===== src/rtl/imem_loader_pkg.sv =====
// Shared types and constants for the boot-time instruction-memory loader.
// Holds the FSM state encoding and the length-header legality check.
package imem_loader_pkg;

  typedef enum logic [2:0] {
    ST_LEN_LO = 3'd0,
    ST_LEN_HI = 3'd1,
    ST_LOAD   = 3'd2,
    ST_COMMIT = 3'd3,
    ST_DONE   = 3'd4,
    ST_ERROR  = 3'd5
  } loader_state_t;

  localparam int LEN_BYTES      = 2;
  localparam int BYTES_PER_WORD = 4;
  localparam int BYTE_W         = 8;

  // The full 16-bit word count is compared, so values above DEPTH are never aliased
  function automatic logic len_ok(input logic [15:0] len, input int unsigned depth);
    return (len != 16'd0) && (32'(len) <= depth);
  endfunction

endpackage


===== src/rtl/imem_loader_if.sv =====
// Byte-stream valid/ready handshake feeding the loader.
// The master drives bytes and the slave returns ready.
interface imem_loader_if;
  logic       in_valid;
  logic [7:0] in_data;
  logic       in_ready;

  modport master (output in_valid, output in_data, input in_ready);
  modport slave  (input in_valid, input in_data, output in_ready);
endinterface


===== src/rtl/imem_loader_byte_packer.sv =====
// Little-endian byte packer: shifts bytes in from the top so byte 0 lands in bits 7:0,
// and flags the cycle in which the fourth byte of a word arrives.
module byte_packer
  import imem_loader_pkg::*;
#(
  parameter int WIDTH = 32
) (
  input  logic             i_clock,
  input  logic             i_reset,
  input  logic             i_byte_valid,
  input  logic [7:0]       i_byte,
  output logic             o_word_valid,
  output logic [WIDTH-1:0] o_word
);

  localparam int LANE_W = $clog2(BYTES_PER_WORD);
  localparam int HELD_W = WIDTH - BYTE_W;

  logic [LANE_W-1:0] r_lane;
  logic [HELD_W-1:0] r_held;

  // Lane counter and the three bytes held ahead of the completing byte
  always_ff @(posedge i_clock) begin
    if (i_reset) begin
      r_lane <= '0;
      r_held <= '0;
    end else if (i_byte_valid) begin
      r_lane <= r_lane + LANE_W'(1);
      r_held <= {i_byte, r_held[HELD_W-1:BYTE_W]};
    end else begin
      r_lane <= r_lane;
      r_held <= r_held;
    end
  end

  assign o_word_valid = i_byte_valid && (r_lane == LANE_W'(BYTES_PER_WORD - 1));
  assign o_word       = {i_byte, r_held};

endmodule


===== src/rtl/imem_loader.sv =====
// Boot loader: parses a length-prefixed byte stream, writes packed words into
// instruction memory and holds the core in reset until the program is committed.
module imem_loader
  import imem_loader_pkg::*;
#(
  parameter int WIDTH  = 32,
  parameter int DEPTH  = 512,
  parameter int ADDR_W = $clog2(DEPTH)
) (
  input  logic              i_clock,
  input  logic              i_reset,
  imem_loader_if.slave      s_in,
  output logic              o_mem_we,
  output logic [ADDR_W-1:0] o_mem_addr,
  output logic [WIDTH-1:0]  o_mem_wdata,
  output logic              o_core_reset,
  output logic              o_done,
  output logic              o_error
);

  localparam int CNT_W = ADDR_W + 1;

  loader_state_t     r_state;
  loader_state_t     w_next;
  logic [7:0]        r_len_lo;
  logic [CNT_W-1:0]  r_len;
  logic [CNT_W-1:0]  r_word_cnt;
  logic              r_mem_we;
  logic [ADDR_W-1:0] r_mem_addr;
  logic [WIDTH-1:0]  r_mem_wdata;
  logic              r_core_reset;
  logic              r_done;
  logic              r_error;

  logic              w_ready;
  logic              w_accept;
  logic [15:0]       w_hdr_len;
  logic              w_hdr_ok;
  logic              w_pack_valid;
  logic              w_word_valid;
  logic [WIDTH-1:0]  w_word;
  logic              w_last_word;

  assign w_accept     = s_in.in_valid && w_ready;
  assign w_hdr_len    = {s_in.in_data, r_len_lo};
  assign w_hdr_ok     = len_ok(w_hdr_len, DEPTH);
  assign w_pack_valid = w_accept && (r_state == ST_LOAD);
  assign w_last_word  = ((r_word_cnt + CNT_W'(1)) == r_len);

  byte_packer #(.WIDTH(WIDTH)) u_packer (
    .i_clock      (i_clock),
    .i_reset      (i_reset),
    .i_byte_valid (w_pack_valid),
    .i_byte       (s_in.in_data),
    .o_word_valid (w_word_valid),
    .o_word       (w_word)
  );

  // Ready only while still consuming the stream, and never during reset
  always_comb begin
    w_ready = 1'b0;
    case (r_state)
      ST_LEN_LO, ST_LEN_HI, ST_LOAD: w_ready = 1'b1;
      default:                       w_ready = 1'b0;
    endcase
    if (i_reset) begin
      w_ready = 1'b0;
    end else begin
      w_ready = w_ready;
    end
  end

  // Next-state decode
  always_comb begin
    w_next = r_state;
    case (r_state)
      ST_LEN_LO: begin
        if (w_accept) w_next = ST_LEN_HI;
        else          w_next = r_state;
      end
      ST_LEN_HI: begin
        if (w_accept) w_next = w_hdr_ok ? ST_LOAD : ST_ERROR;
        else          w_next = r_state;
      end
      ST_LOAD: begin
        if (w_word_valid && w_last_word) w_next = ST_COMMIT;
        else                             w_next = r_state;
      end
      ST_COMMIT: w_next = ST_DONE;
      ST_DONE:   w_next = ST_DONE;
      ST_ERROR:  w_next = ST_ERROR;
      default:   w_next = ST_LEN_LO;
    endcase
  end

  // State register
  always_ff @(posedge i_clock) begin
    if (i_reset) r_state <= ST_LEN_LO;
    else         r_state <= w_next;
  end

  // Header capture, word counter, write port and status outputs (status follows next state)
  always_ff @(posedge i_clock) begin
    if (i_reset) begin
      r_len_lo     <= 8'd0;
      r_len        <= '0;
      r_word_cnt   <= '0;
      r_mem_we     <= 1'b0;
      r_mem_addr   <= '0;
      r_mem_wdata  <= '0;
      r_core_reset <= 1'b1;
      r_done       <= 1'b0;
      r_error      <= 1'b0;
    end else begin
      if ((r_state == ST_LEN_LO) && w_accept) r_len_lo <= s_in.in_data;
      else                                    r_len_lo <= r_len_lo;

      if ((r_state == ST_LEN_HI) && w_accept) begin
        r_len      <= w_hdr_len[CNT_W-1:0];
        r_word_cnt <= '0;
      end else if (w_word_valid) begin
        r_len      <= r_len;
        r_word_cnt <= r_word_cnt + CNT_W'(1);
      end else begin
        r_len      <= r_len;
        r_word_cnt <= r_word_cnt;
      end

      r_mem_we <= w_word_valid;
      if (w_word_valid) begin
        r_mem_addr  <= r_word_cnt[ADDR_W-1:0];
        r_mem_wdata <= w_word;
      end else begin
        r_mem_addr  <= r_mem_addr;
        r_mem_wdata <= r_mem_wdata;
      end

      r_core_reset <= (w_next != ST_DONE);
      r_done       <= (w_next == ST_DONE);
      r_error      <= (w_next == ST_ERROR);
    end
  end

  assign s_in.in_ready = w_ready;
  assign o_mem_we      = r_mem_we;
  assign o_mem_addr    = r_mem_addr;
  assign o_mem_wdata   = r_mem_wdata;
  assign o_core_reset  = r_core_reset;
  assign o_done        = r_done;
  assign o_error       = r_error;

endmodule


===== src/flat_wrapper.sv =====
// flat-port wrapper written by rule: the top's interface ports become plain ports
module imem_loader_flat import imem_loader_pkg::*;
#(
  parameter int WIDTH  = 32,
  parameter int DEPTH  = 512,
  parameter int ADDR_W = $clog2(DEPTH)
)
  (i_clock, i_reset, o_mem_we, o_mem_addr, o_mem_wdata, o_core_reset, o_done, o_error, s_in_in_valid, s_in_in_data, s_in_in_ready);
  imem_loader_if s_in_i ();
  input  logic i_clock;
  input  logic i_reset;
  output logic o_mem_we;
  output logic [ADDR_W-1:0] o_mem_addr;
  output logic [WIDTH-1:0] o_mem_wdata;
  output logic o_core_reset;
  output logic o_done;
  output logic o_error;
  input wire logic [$bits(s_in_i.in_valid)-1:0] s_in_in_valid;
  input wire logic [$bits(s_in_i.in_data)-1:0] s_in_in_data;
  output wire logic [$bits(s_in_i.in_ready)-1:0] s_in_in_ready;
  assign s_in_i.in_valid = s_in_in_valid;
  assign s_in_i.in_data = s_in_in_data;
  assign s_in_in_ready = s_in_i.in_ready;
  imem_loader #(.WIDTH(WIDTH), .DEPTH(DEPTH), .ADDR_W(ADDR_W)) u_core (.i_clock(i_clock), .i_reset(i_reset), .s_in(s_in_i), .o_mem_we(o_mem_we), .o_mem_addr(o_mem_addr), .o_mem_wdata(o_mem_wdata), .o_core_reset(o_core_reset), .o_done(o_done), .o_error(o_error));
endmodule

===== config.mk =====
export PLATFORM = ihp-sg13g2
export DESIGN_NAME = imem_loader_flat
export DESIGN_NICKNAME = d
export VERILOG_FILES = /design/src/rtl/imem_loader_pkg.sv /design/src/rtl/imem_loader_if.sv /design/src/rtl/imem_loader_byte_packer.sv /design/src/rtl/imem_loader.sv /design/src/flat_wrapper.sv
export SDC_FILE = /design/constraint.sdc
export NUM_CORES = 1
export LEC_CHECK = 0
export ABC_AREA = 1
export BUFFER_PORTS_ARGS = -buffer_cell sg13g2_buf_2
export CAP_MARGIN = 25
export CORE_UTILIZATION = 61
export CTS_CLUSTER_SIZE = 4
export DETAILED_ROUTE_END_ITERATION = 8
export GPL_ROUTABILITY_DRIVEN = 0
export GPL_TIMING_DRIVEN = 0
export PLACE_DENSITY = 0.86
export SLEW_MARGIN = 10
export SYNTH_ARGS = -nofsm -noshare
export SYNTH_HDL_FRONTEND = slang
export SYNTH_SLANG_ARGS = --single-unit

===== constraint.sdc =====
create_clock -name i_clock -period 2.25 [get_ports i_clock]
set_clock_uncertainty 0.15 [all_clocks]
set_input_delay 0.45 -clock i_clock [delete_from_list [all_inputs] [get_ports i_clock]]
set_output_delay 0.45 -clock i_clock [all_outputs]
set_load 0.05 [all_outputs]

==> summary.md, run 1 <==
| Metric | Value |
|---|---|
| Run status | finished, violations left |
| Failing checks | max-fanout violations |
| Yosys warns | 1 |
| Seq/Total Area, Yosys | about three fifths |
| Internal | just over 0.003 W |
| Pwr Density | 357 nW/um^2 |
| Most used cell along the critical path | buf_2 |
| Die width | 151 um |
| Main synth FF type | dfrbpq_1 |
| Via density | roughly 5.5 |
| Final-report setup violation count | 0 |
| Tap Cells | 0 |
| Crit Path Class | reg -> reg |
| Worst Hold Launch | u_core.o_mem_wdata[14]$_SDFFE_PP0P_ |
| CP Data Required Time | around 2.3 ns |
| Most used routing layer | Metal2 |
| Min-Delay Path Depth | 2 |
| Most frequent cells after synthesis | dfrbpq_1, o21ai_1, inv_1 |
| Top cell type's share of synthesized area | roughly three fifths |
| Post-route cell area | approximately 10,000 um^2 |
| Reg2Reg Capture Point | u_core.o_mem_wdata[18]$_SDFFE_PP0P_ |
| Sequential Power Share | 69.3% |
| HPWL after DPL | 12,400 um |
| Clock latency on the worst-skew pair | 0.33 ns |
| DP Cell Count | roughly 670 |
| Worst Reg-to-Reg Cells | 12 |
| Hold Fails Final Rpt | 0 |
| Switch share | about 15% |
| Crit Path Max Fanout | 8 |
| Port bufs | between 50 and 60 |
| Synthesized area | 8150 um^2 |
| Initial antenna violation count | 0 |
| Core area | 13,100 um^2 |
| Die Y | 151 um |
| Antenna diode count | 0 |
| Worst Path Arrival | 2.06 ns |
| Max-Cap Viols | 0 |
| Post-synth top area cell | dfrbpq_1 |
| Setup TNS | 0 ns |
| Part of the power in combinational logic | between 3 and 4% |
| Worst-path cell chain | nor2_1 > nand4_1 > buf_1 > nor2_1 > buf_2 > buf_2 > inv_1 > buf_2 > buf_1 > buf_2 > buf_1 > o21ai_1 |
| CTS root buf | buf_4 |
| Setup WS post-layout | 0.240 ns |
| Synthesized instance count | just under 500 |
| Synth cell types | 26 |
| Slowest-stage cell, CP | dfrbpq_1 |
| Share of cells above drive strength 1 | 13.3% |
| Synth top area cells | dfrbpq_1, o21ai_1, a21oi_1 |
| Final period util | between 80% and 90% |
| Clock share of power | ~27% |
| H-tree levels | 4 |
| Initial DRC count | 337 |
| Startpoint types | flop |
| Filler cells | roughly 560 |
| Gr usage total | between 9 and 10% |
| Static Leak | approximately 240 nW |
| Area post-placement | between 9000 and 10,000 um^2 |
| Crit path time final | 2.01 ns |
| Hold_buf cts | 0 |
| RSZ-0062 raised after global routing | no |
| Total wire length | 15,600 um |
| Initial Util | 62.4% |
| GRT Metal2 Usage | 26.7% |
| Full die area | ~23,000 um^2 |
| IR drop worst, VDD | between 5 and 6 mV |
| # DRC | 0 |
| Routed Antenna Nets | 0 |
| Vias | 3,803 |
| Crit end category | flop |
| Clk sinks | between 100 and 150 |
| CTS max path bufs | 2 |
| GRT Metal4 Usage | less than 1% |
| Highest clock rate | around 500 MHz |
| CTS clk-pin slew, worst paths | roughly 0.040 ns |
| Max stage delay on crit path | approximately 0.21 ns |
| Syn-to-layout area delta | 23.2% |
| Max-slew violation count | 0 |
| FP Rows | 30 |
| Top-count cell post-synth | dfrbpq_1 |
| Fin nets | between 600 and 700 |
| Total gr overflow | 0 |
| Avg Cell Area, Syn | 16.9 um^2 |
| Fin Hold WS | 0.143 ns |
| Pin count of the biggest net entering global routing | 17 |
| RR Startpoint | u_core.r_state[2]$_SDFF_PP0_ |
| Metal3 usage | between 10% and 20% |
| Wire per inst | ~23 um |
| First-pass GRT wire length | between 20,000 and 30,000 um |
| Switch Pwr | 0.000529 W |
| Actual slew at the worst max-slew pin | around 0.23 ns |
| Io pins | 57 |
| Slew Limit Headroom | ~91% |
| CTS Buf Count | 17 |
| Worst hold-check path type | reg -> reg |
| Max-fanout violation count | 1 |
| Endpoint, Worst Hold | u_core.o_mem_wdata[14]$_SDFFE_PP0P_ |
| Count of non-filler cells in the finished layout | roughly 700 |
| Yosys reg bits | 102 |
| Place WS | -0.137 ns |
| Pre-antenna DRT Iters | 4 |
| Reg-to-reg slack, setup | around 0.24 ns |
| TritonCTS clock tree | built |
| Vias in the first global route | around 3.8k |
## per-layer routing
metal / vias to the layer above / part of all wire, % / wire length [um]
Metal1: 2001 / - / -
Metal4: 2 / 5.6 / 876
Metal2: 1659 / 54 / 8500
Metal5: - / 0.12 / 18
Metal3: 141 / 40 / 6220
## logic make-up after synthesis
group	Yosys count	synth area share, %
other cells	1	0.0890
simple gates	116	12.1
compound gates	152	17.0
buf+inv	100	7.55
flops	102	61.3
xor+xnor	11	1.96
## timing repair
action,CTS,global route
endpoints found under the setup margin,0,21
setup buffers,0,0
resized for setup,0,1
## stage by stage
step | total power [W] | util [%]
global placement | 0.00261 | 71.9
detailed placement | 0.00263 | 73.4
global route | 0.00369 | 76.9
floorplan | 0.00258 | -
finish | 0.00359 | 76.9
CTS | 0.00360 | 76.9
## critical path, delay by kind of cell (launching register included)
kind / cells / cell delay, ns
buffers and inverters: 8 / 1.03
flip-flops: 1 / 0.21
AO/OA/AOI/OAI: 1 / 0.13
AND/OR/NAND/NOR: 3 / 0.36
## power groups by stage
| stage | registers [W] | logic, W | clock network, W |
|---|---|---|---|
| finish | 0.00248 | 0.000121 | 0.000981 |
| global route | 0.00248 | 0.000136 | 0.00107 |
| detailed placement | 0.00251 | 0.000115 | 0 |
| global placement | 0.00251 | 0.000102 | 0 |
| floorplan | 0.00251 | 0.0000744 | 0 |
| CTS | 0.00248 | 0.000116 | 0.000998 |
## cells in the final DEF (no fill, tap or decap), types with 2 or more instances in the layout
cell type / instances
a21oi_1: 59
buf_1: 45
buf_2: 67
buf_8: 16
dfrbpq_1: 102
inv_1: 81
nand2_1: 39
nand2_2: 2
nand3_1: 44
nand4_1: 3
nor2_1: 15
nor3_1: 4
o21ai_1: 92
tiehi: 102
xnor2_1: 10
## worst max path at each step
stage | endpoint | from | cells after the start
after floorplan | u_core.r_len_lo[5]$_SDFFE_PP0P_ | i_reset | 8
after global placement | u_core.o_mem_wdata[19]$_SDFFE_PP0P_ | i_reset | 10
after detailed placement | u_core.o_mem_wdata[18]$_SDFFE_PP0P_ | i_reset | 13
after CTS | u_core.o_mem_wdata[18]$_SDFFE_PP0P_ | u_core.r_state[2]$_SDFF_PP0_ | 12
after global routing | u_core.o_mem_wdata[22]$_SDFFE_PP0P_ | u_core.r_state[2]$_SDFF_PP0_ | 12
final | u_core.o_mem_wdata[18]$_SDFFE_PP0P_ | u_core.r_state[2]$_SDFF_PP0_ | 12
## flip-flops by register name, indices dropped and copies added (netlist names)
signal	count
u_core.u_packer.r_held	24
u_core.u_packer.r_lane	2
u_core.r_word_cnt	10
u_core.r_len_lo	8
u_core.o_done	1
u_core.r_len	10
u_core.o_error	1
u_core.o_mem_addr	9
u_core.r_state	3
u_core.o_mem_we	1
u_core.o_core_reset	1
u_core.o_mem_wdata	32
## area by class of cell
class | instances | area (um^2) | area share, %
inverter | 72 | 394 | 3.92
clock inverter | 10 | 54.4 | 0.542
tie | 102 | 740 | 7.37
multi-input combinational | 279 | 2530 | 25.2
timing repair buffer | 84 | 713 | 7.10
clock buffer | 17 | 392 | 3.90
sequential | 102 | 5000 | 49.8
buffer | 28 | 221 | 2.20
Note: power is estimated with default switching activity, not from simulation.
==> inputs of run 2 (changes only) <==
- CORE_MARGIN: default -> 35
- CTS_CLUSTER_DIAMETER: default -> 100
==> run 2 against run 1 <==
Against the previous run:
- the flow still finishes with violations (max-fanout violations)
- die area increased by 52%
- clock power increased by 0.7%
- sequential cell count unchanged
- count of clock-buffer cells in the layout unchanged
- final area unchanged
- utilization increased by 2.7 points
- critical path depth unchanged
- final cell count unchanged
- worst hold slack got worse by 0.0019 ns
- sequential power about the same
- critical endpoint is now u_core.o_mem_wdata[23]$_SDFFE_PP0P_
- largest cell class unchanged
- highest routed layer is now Metal4
==> summary.md, run 2 (synthesized netlist as in run 1, its figures left out) <==
| Metric | Value |
|---|---|
| TritonCTS clock tree | built (unchanged) |
| Io pins | 57 (unchanged) |
| Port bufs | 56 (unchanged) |
| Syn-to-layout area delta | 23.2% (unchanged) |
| Slew Limit Headroom | 91.3% (was 90.9%) |
| CTS clk-pin slew, worst paths | 0.04 ns (about the same) |
| IR drop worst, VDD | 3.35 mV (was 5.71 mV) |
| Sequential Power Share | 69.1% (was 69.3%) |
| HPWL after DPL | 13,300 um (was 12,400 um) |
| Worst Path Arrival | 2.13 ns (was 2.06 ns) |
| Final-report setup violation count | 0 (unchanged) |
| Setup TNS | 0 ns (unchanged) |
| Worst hold-check path type | reg -> reg (unchanged) |
| Worst Hold Launch | u_core.u_packer.r_lane[1]$_SDFFE_PP0P_ (was u_core.o_mem_wdata[14]$_SDFFE_PP0P_) |
| RSZ-0062 raised after global routing | no (unchanged) |
| Crit end category | flop (unchanged) |
| Max-fanout violation count | 1 (unchanged) |
| Fin nets | 697 (unchanged) |
| H-tree levels | 4 (unchanged) |
| Most used cell along the critical path | buf_2 (unchanged) |
| Via density | 5.44 (was 5.48) |
| CTS Buf Count | 17 (unchanged) |
| Run status | finished, violations left (unchanged) |
| Slowest-stage cell, CP | dfrbpq_1 (unchanged) |
| Wire per inst | 23.8 um (was 22.5 um) |
| Most frequent cells in the layout | dfrbpq_1, tiehi, o21ai_1 (unchanged) |
| Max-slew violation count | 0 (unchanged) |
| Internal | 0.00306 W (about the same) |
| CP Data Required Time | 2.30 ns (about the same) |
| Filler cells | 523 (was 561) |
| Clk sinks | 102 (unchanged) |
| # DRC | 0 (unchanged) |
| Core area | 12,600 um^2 (was 13,100 um^2) |
| Full die area | 34,400 um^2 (was 22,700 um^2) |
| Antenna diode count | 0 (unchanged) |
| Initial antenna violation count | 0 (unchanged) |
| Endpoint, Worst Hold | u_core.u_packer.r_lane[1]$_SDFFE_PP0P_ (was u_core.o_mem_wdata[14]$_SDFFE_PP0P_) |
| Place WS | -0.151 ns (was -0.137 ns) |
| Tap Cells | 0 (unchanged) |
| Die Y | 186 um (was 151 um) |
| Hold Fails Final Rpt | 0 (unchanged) |
| Vias in the first global route | 3,726 (was 3,801) |
| Routed Antenna Nets | 0 (unchanged) |
| Switch Pwr | 0.000536 W (was 0.000529 W) |
| Die width | 186 um (was 151 um) |
| Initial DRC count | 172 (was 337) |
| Clock share of power | 27.5% (was 27.3%) |
| Max-Cap Viols | 0 (unchanged) |
| Total wire length | 16,500 um (was 15,600 um) |
| Pin count of the biggest net entering global routing | 17 (unchanged) |
| Max stage delay on crit path | 0.22 ns (was 0.21 ns) |
| Crit path buffers/inverters | 8 (unchanged) |
| Crit path time final | 2.08 ns (was 2.01 ns) |
| Final period util | 92.6% (was 89.3%) |
| Total gr overflow | 0 (unchanged) |
| Worst-path cell chain | nor2_1 > nand4_1 > buf_1 > nor2_1 > buf_2 > buf_2 > inv_1 > buf_2 > buf_1 > buf_2 > buf_1 > o21ai_1 (unchanged) |
| Crit Path Max Fanout | 8 (unchanged) |
| FP Rows | 29 (was 30) |
| Highest clock rate | 480 MHz (was 498 MHz) |
| CP delay by family, top | buffers and inverters (unchanged) |
| Clock latency on the worst-skew pair | 0.34 ns (was 0.33 ns) |
| Crit Path Class | reg -> reg (unchanged) |
| Static Leak | 219 nW (was 242 nW) |
| Min-Delay Path Depth | 2 (unchanged) |
| Vias | 3,773 (was 3,803) |
| Final core occ | 79.5% (was 76.9%) |
| Largest register FFs | 32 (unchanged) |
| CTS root buf | buf_4 (unchanged) |
| Part of the power in combinational logic | 3.4% (about the same) |
| Pwr Density | 358 nW/um^2 (was 357 nW/um^2) |
| Share of cells above drive strength 1 | 13.3% (unchanged) |
| Actual slew at the worst max-slew pin | 0.219 ns (was 0.227 ns) |
| Initial Util | 64.5% (was 62.4%) |
| Pre-antenna DRT Iters | 4 (unchanged) |
| Gr usage total | 6.45% (was 9.82%) |
| Failing checks | max-fanout violations (unchanged) |
| RR Startpoint | u_core.r_state[2]$_SDFF_PP0_ (unchanged) |
| First-pass GRT wire length | 25,000 um (about the same) |
| Reg-to-reg slack, setup | 0.17 ns (was 0.24 ns) |
| CTS max path bufs | 2 (unchanged) |
| Worst Reg-to-Reg Cells | 12 (unchanged) |
| Switch share | 14.9% (was 14.7%) |
| Startpoint types | flop (unchanged) |
| Reg2Reg Capture Point | u_core.o_mem_wdata[23]$_SDFFE_PP0P_ (was u_core.o_mem_wdata[18]$_SDFFE_PP0P_) |
| Setup WS post-layout | 0.165 ns (was 0.240 ns) |
run 2: cell counts in the layout (fill, tap and decap cells not counted):
Identical to the previous run, type by type.
run 2: worst reg2reg max path: stages, from the launching register on:
cell and delay, ns:
dfrbpq_1 0.22, nor2_1 0.16, nand4_1 0.16, buf_1 0.16
nor2_1 0.11, buf_2 0.12, buf_2 0.14, inv_1 0.07
buf_2 0.10, buf_1 0.15, buf_2 0.13, buf_1 0.16
o21ai_1 0.13
run 2: through the flow:
stage	power, W	hold WS, ns	instances	area (um^2)
2_1_floorplan	0.00258	0.118	583	8880
3_3_place_gp	0.00261	0.130	639	9390
4_1_cts	0.00360	0.126	694	10000
5_1_grt	0.00368	0.0963	694	10000
3_5_place_dp	0.00263	0.137	667	9590
6_report	0.00359	0.141	694	10000
run 2: layer usage:
| metal | vias up | track usage, % | wire, um |
|---|---|---|---|
| Metal1 | 1985 | - | - |
| Metal2 | 1679 | 16.8 | 9110 |
| Metal3 | 109 | 9.74 | 6880 |
| Metal4 | 0 | 0.0256 | 563 |
| Metal5 | - | 0 | 0 |
run 2: layout make-up:
class / instances / area (um^2) / area share [%]
repair buffers: 84 / 713 / 7.10
inverters: 72 / 394 / 3.92
clock buffers: 17 / 392 / 3.90
flip-flops and latches: 102 / 5000 / 49.8
plain buffers: 28 / 221 / 2.20
clock inverters: 10 / 54.4 / 0.542
multi-input cells: 279 / 2530 / 25.2
tie cells: 102 / 740 / 7.37
run 2: repair_timing:
action	CTS	global route
setup buffers	0	0
hold buffers	0	0
setup endpoints to repair	0	21
gates resized for setup	0	1
run 2: how the worst max path moves through the flow:
stage	startpoint	cells past startpoint	slack [ns]	endpoint
finish	u_core.r_state[2]$_SDFF_PP0_	12	0.17	u_core.o_mem_wdata[23]$_SDFFE_PP0P_
global route	u_core.r_state[2]$_SDFF_PP0_	12	0.01	u_core.o_mem_wdata[23]$_SDFFE_PP0P_
CTS	u_core.r_state[2]$_SDFF_PP0_	12	0.11	u_core.o_mem_wdata[23]$_SDFFE_PP0P_
detailed placement	i_reset	13	-0.15	u_core.o_mem_wdata[23]$_SDFFE_PP0P_
global placement	i_reset	10	0.25	u_core.o_mem_wdata[18]$_SDFFE_PP0P_
floorplan	i_reset	8	0.52	u_core.r_len_lo[5]$_SDFFE_PP0P_
run 2: power groups by stage:
stage	clock network [W]	registers [W]	logic [W]
after floorplan	0	0.00251	0.0000744
after global placement	0	0.00251	0.000103
after detailed placement	0	0.00251	0.000115
after CTS	0.00100	0.00248	0.000116
after global routing	0.00106	0.00248	0.000136
final	0.000988	0.00248	0.000122
==> inputs of run 3 (changes only) <==
- CORE_MARGIN: 35 -> 20
==> run 3 against run 2 <==
Against the previous run:
- the flow still finishes with violations (max-fanout violations)
- critical path depth unchanged
- sequential share of layout area unchanged
- fmax increased by 2.2%
- critical path type unchanged
- largest power group unchanged
==> summary.md, run 3 (synthesized netlist as in run 1, its figures left out) <==
| Metric | Value |
|---|---|
| Run status | finished, violations left (unchanged) |
| Failing checks | max-fanout violations (unchanged) |
| Vias in the first global route | 3,804 (was 3,726) |
| Initial DRC count | 197 (was 172) |
| GRT Metal2 Usage | 22.6% (was 16.8%) |
| First-pass GRT wire length | 23,700 um (was 25,000 um) |
| Via density | 5.37 (was 5.44) |
| Max-slew violation count | 0 (unchanged) |
| Most used routing layer | Metal2 (unchanged) |
| Tap Cells | 0 (unchanged) |
| Max-fanout violation count | 1 (unchanged) |
| H-tree levels | 4 (unchanged) |
| Actual slew at the worst max-slew pin | 0.223 ns (was 0.219 ns) |
| Pwr Density | 358 nW/um^2 (about the same) |
| Final-report setup violation count | 0 (unchanged) |
| Antenna diode count | 0 (unchanged) |
| Fin Hold WS | 0.134 ns (was 0.141 ns) |
| Final core occ | 79.5% (unchanged) |
| CTS Buf Count | 17 (unchanged) |
| IR drop worst, VDD | 3.77 mV (was 3.35 mV) |
| Wire per inst | 21.7 um (was 23.8 um) |
| Die width | 156 um (was 186 um) |
| Port bufs | 56 (unchanged) |
| Clock latency on the worst-skew pair | 0.34 ns (about the same) |
| Area post-placement | 9590 um^2 (unchanged) |
| Crit Path Max Fanout | 8 (unchanged) |
| Worst Path Arrival | 2.09 ns (was 2.13 ns) |
| Die Y | 156 um (was 186 um) |
| Total gr overflow | 0 (unchanged) |
| Metal3 usage | 13.1% (was 9.74%) |
| Most frequent cells in the layout | dfrbpq_1, tiehi, o21ai_1 (unchanged) |
| Pre-antenna DRT Iters | 4 (unchanged) |
| Hold_buf cts | 0 (unchanged) |
| Pin count of the biggest net entering global routing | 17 (unchanged) |
| Highest clock rate | 490 MHz (was 480 MHz) |
| Initial antenna violation count | 0 (unchanged) |
| Crit end category | flop (unchanged) |
| Vias | 3,729 (was 3,773) |
| Crit Path Class | reg -> reg (unchanged) |
| Core area | 12,600 um^2 (unchanged) |
| Startpoint types | flop (unchanged) |
| Filler cells | 488 (was 523) |
| Largest register FFs | 32 (unchanged) |
| GRT Metal4 Usage | 0.0957% (was 0.0256%) |
| Gr usage total | 8.67% (was 6.45%) |
| HPWL after DPL | 11,900 um (was 13,300 um) |
| Initial Util | 64.5% (unchanged) |
| # DRC | 0 (unchanged) |
| Static Leak | 224 nW (was 219 nW) |
| CTS max path bufs | 2 (unchanged) |
| TritonCTS clock tree | built (unchanged) |
| Clk sinks | 102 (unchanged) |
| CTS clk-pin slew, worst paths | 0.04 ns (about the same) |
| Final period util | 90.7% (was 92.6%) |
| RSZ-0062 raised after global routing | no (unchanged) |
| Slew Limit Headroom | 91.1% (was 91.3%) |
| Routed Antenna Nets | 0 (unchanged) |
| Crit path time final | 2.04 ns (was 2.08 ns) |
| Io pins | 57 (unchanged) |
| # resized after CTS | 0 (unchanged) |
| Syn-to-layout area delta | 23.2% (unchanged) |
| Full die area | 24,200 um^2 (was 34,400 um^2) |
| Fin nets | 697 (unchanged) |
| Post-route cell area | 10,000 um^2 (unchanged) |
| Worst hold-check path type | in -> reg (was reg -> reg) |
| Total wire length | 15,000 um (was 16,500 um) |
| Hold Fails Final Rpt | 0 (unchanged) |
| FP Rows | 29 (unchanged) |
| Tot Pwr | 0.00359 W (about the same) |
| CTS root buf | buf_4 (unchanged) |
| CP Data Required Time | 2.30 ns (about the same) |
| Share of cells above drive strength 1 | 13.3% (unchanged) |
| Postcts setup bufs | 0 (unchanged) |
| Max-Cap Viols | 0 (unchanged) |
run 3: cell counts in the layout (fill, tap and decap cells not counted):
No cell type changed its count.
run 3: worst paths after layout:
kind,from,end,slack (ns),cells past startpoint
max,u_core.r_state[2]$_SDFF_PP0_,u_core.o_mem_wdata[20]$_SDFFE_PP0P_,0.21,12
min,i_reset,u_core.r_state[1]$_SDFF_PP0_,0.13,2
max reg2reg,u_core.r_state[2]$_SDFF_PP0_,u_core.o_mem_wdata[20]$_SDFFE_PP0P_,0.21,12
min reg2reg,u_core.o_mem_wdata[9]$_SDFFE_PP0P_,u_core.o_mem_wdata[9]$_SDFFE_PP0P_,0.15,2
run 3: final cells by class:
| class | count | area, um^2 | area share, % |
|---|---|---|---|
| Clock buffer | 17 | 392 | 3.90 |
| Sequential cell | 102 | 5000 | 49.8 |
| Inverter | 72 | 394 | 3.92 |
| Tie cell | 102 | 740 | 7.37 |
| Timing Repair Buffer | 84 | 713 | 7.10 |
| Clock inverter | 10 | 54.4 | 0.542 |
| Buffer | 28 | 221 | 2.20 |
| Multi-Input combinational cell | 279 | 2530 | 25.2 |
run 3: report_power, final:
group          switching (W)  internal (W)  total, W
registers         0.00000785       0.00248   0.00248
logic              0.0000886     0.0000311  0.000120
clock network       0.000438      0.000550  0.000989
run 3: metal layers:
metal,routed length [um],up-vias
Metal1,-,1989
Metal2,8110,1656
Metal3,6410,84
Metal4,519,0
Metal5,0,-
run 3: metrics by stage:
step / worst slack (ns) / cells / TNS, ns
after global routing: 0.00427 / 694 / 0
final: 0.210 / 694 / 0
after CTS: 0.142 / 694 / 0
after global placement: 0.251 / 639 / 0
after detailed placement: -0.138 / 667 / -2.59
after floorplan: 0.521 / 583 / 0
run 3: worst max-delay path, cell delays in order, from the launching register on:
cell      delay, ns
dfrbpq_1       0.21
nor2_1         0.15
nand4_1        0.14
buf_1          0.15
nor2_1         0.12
buf_2          0.12
buf_2          0.13
inv_1          0.07
buf_2          0.10
buf_1          0.15
buf_2          0.13
buf_1          0.15
o21ai_1        0.13
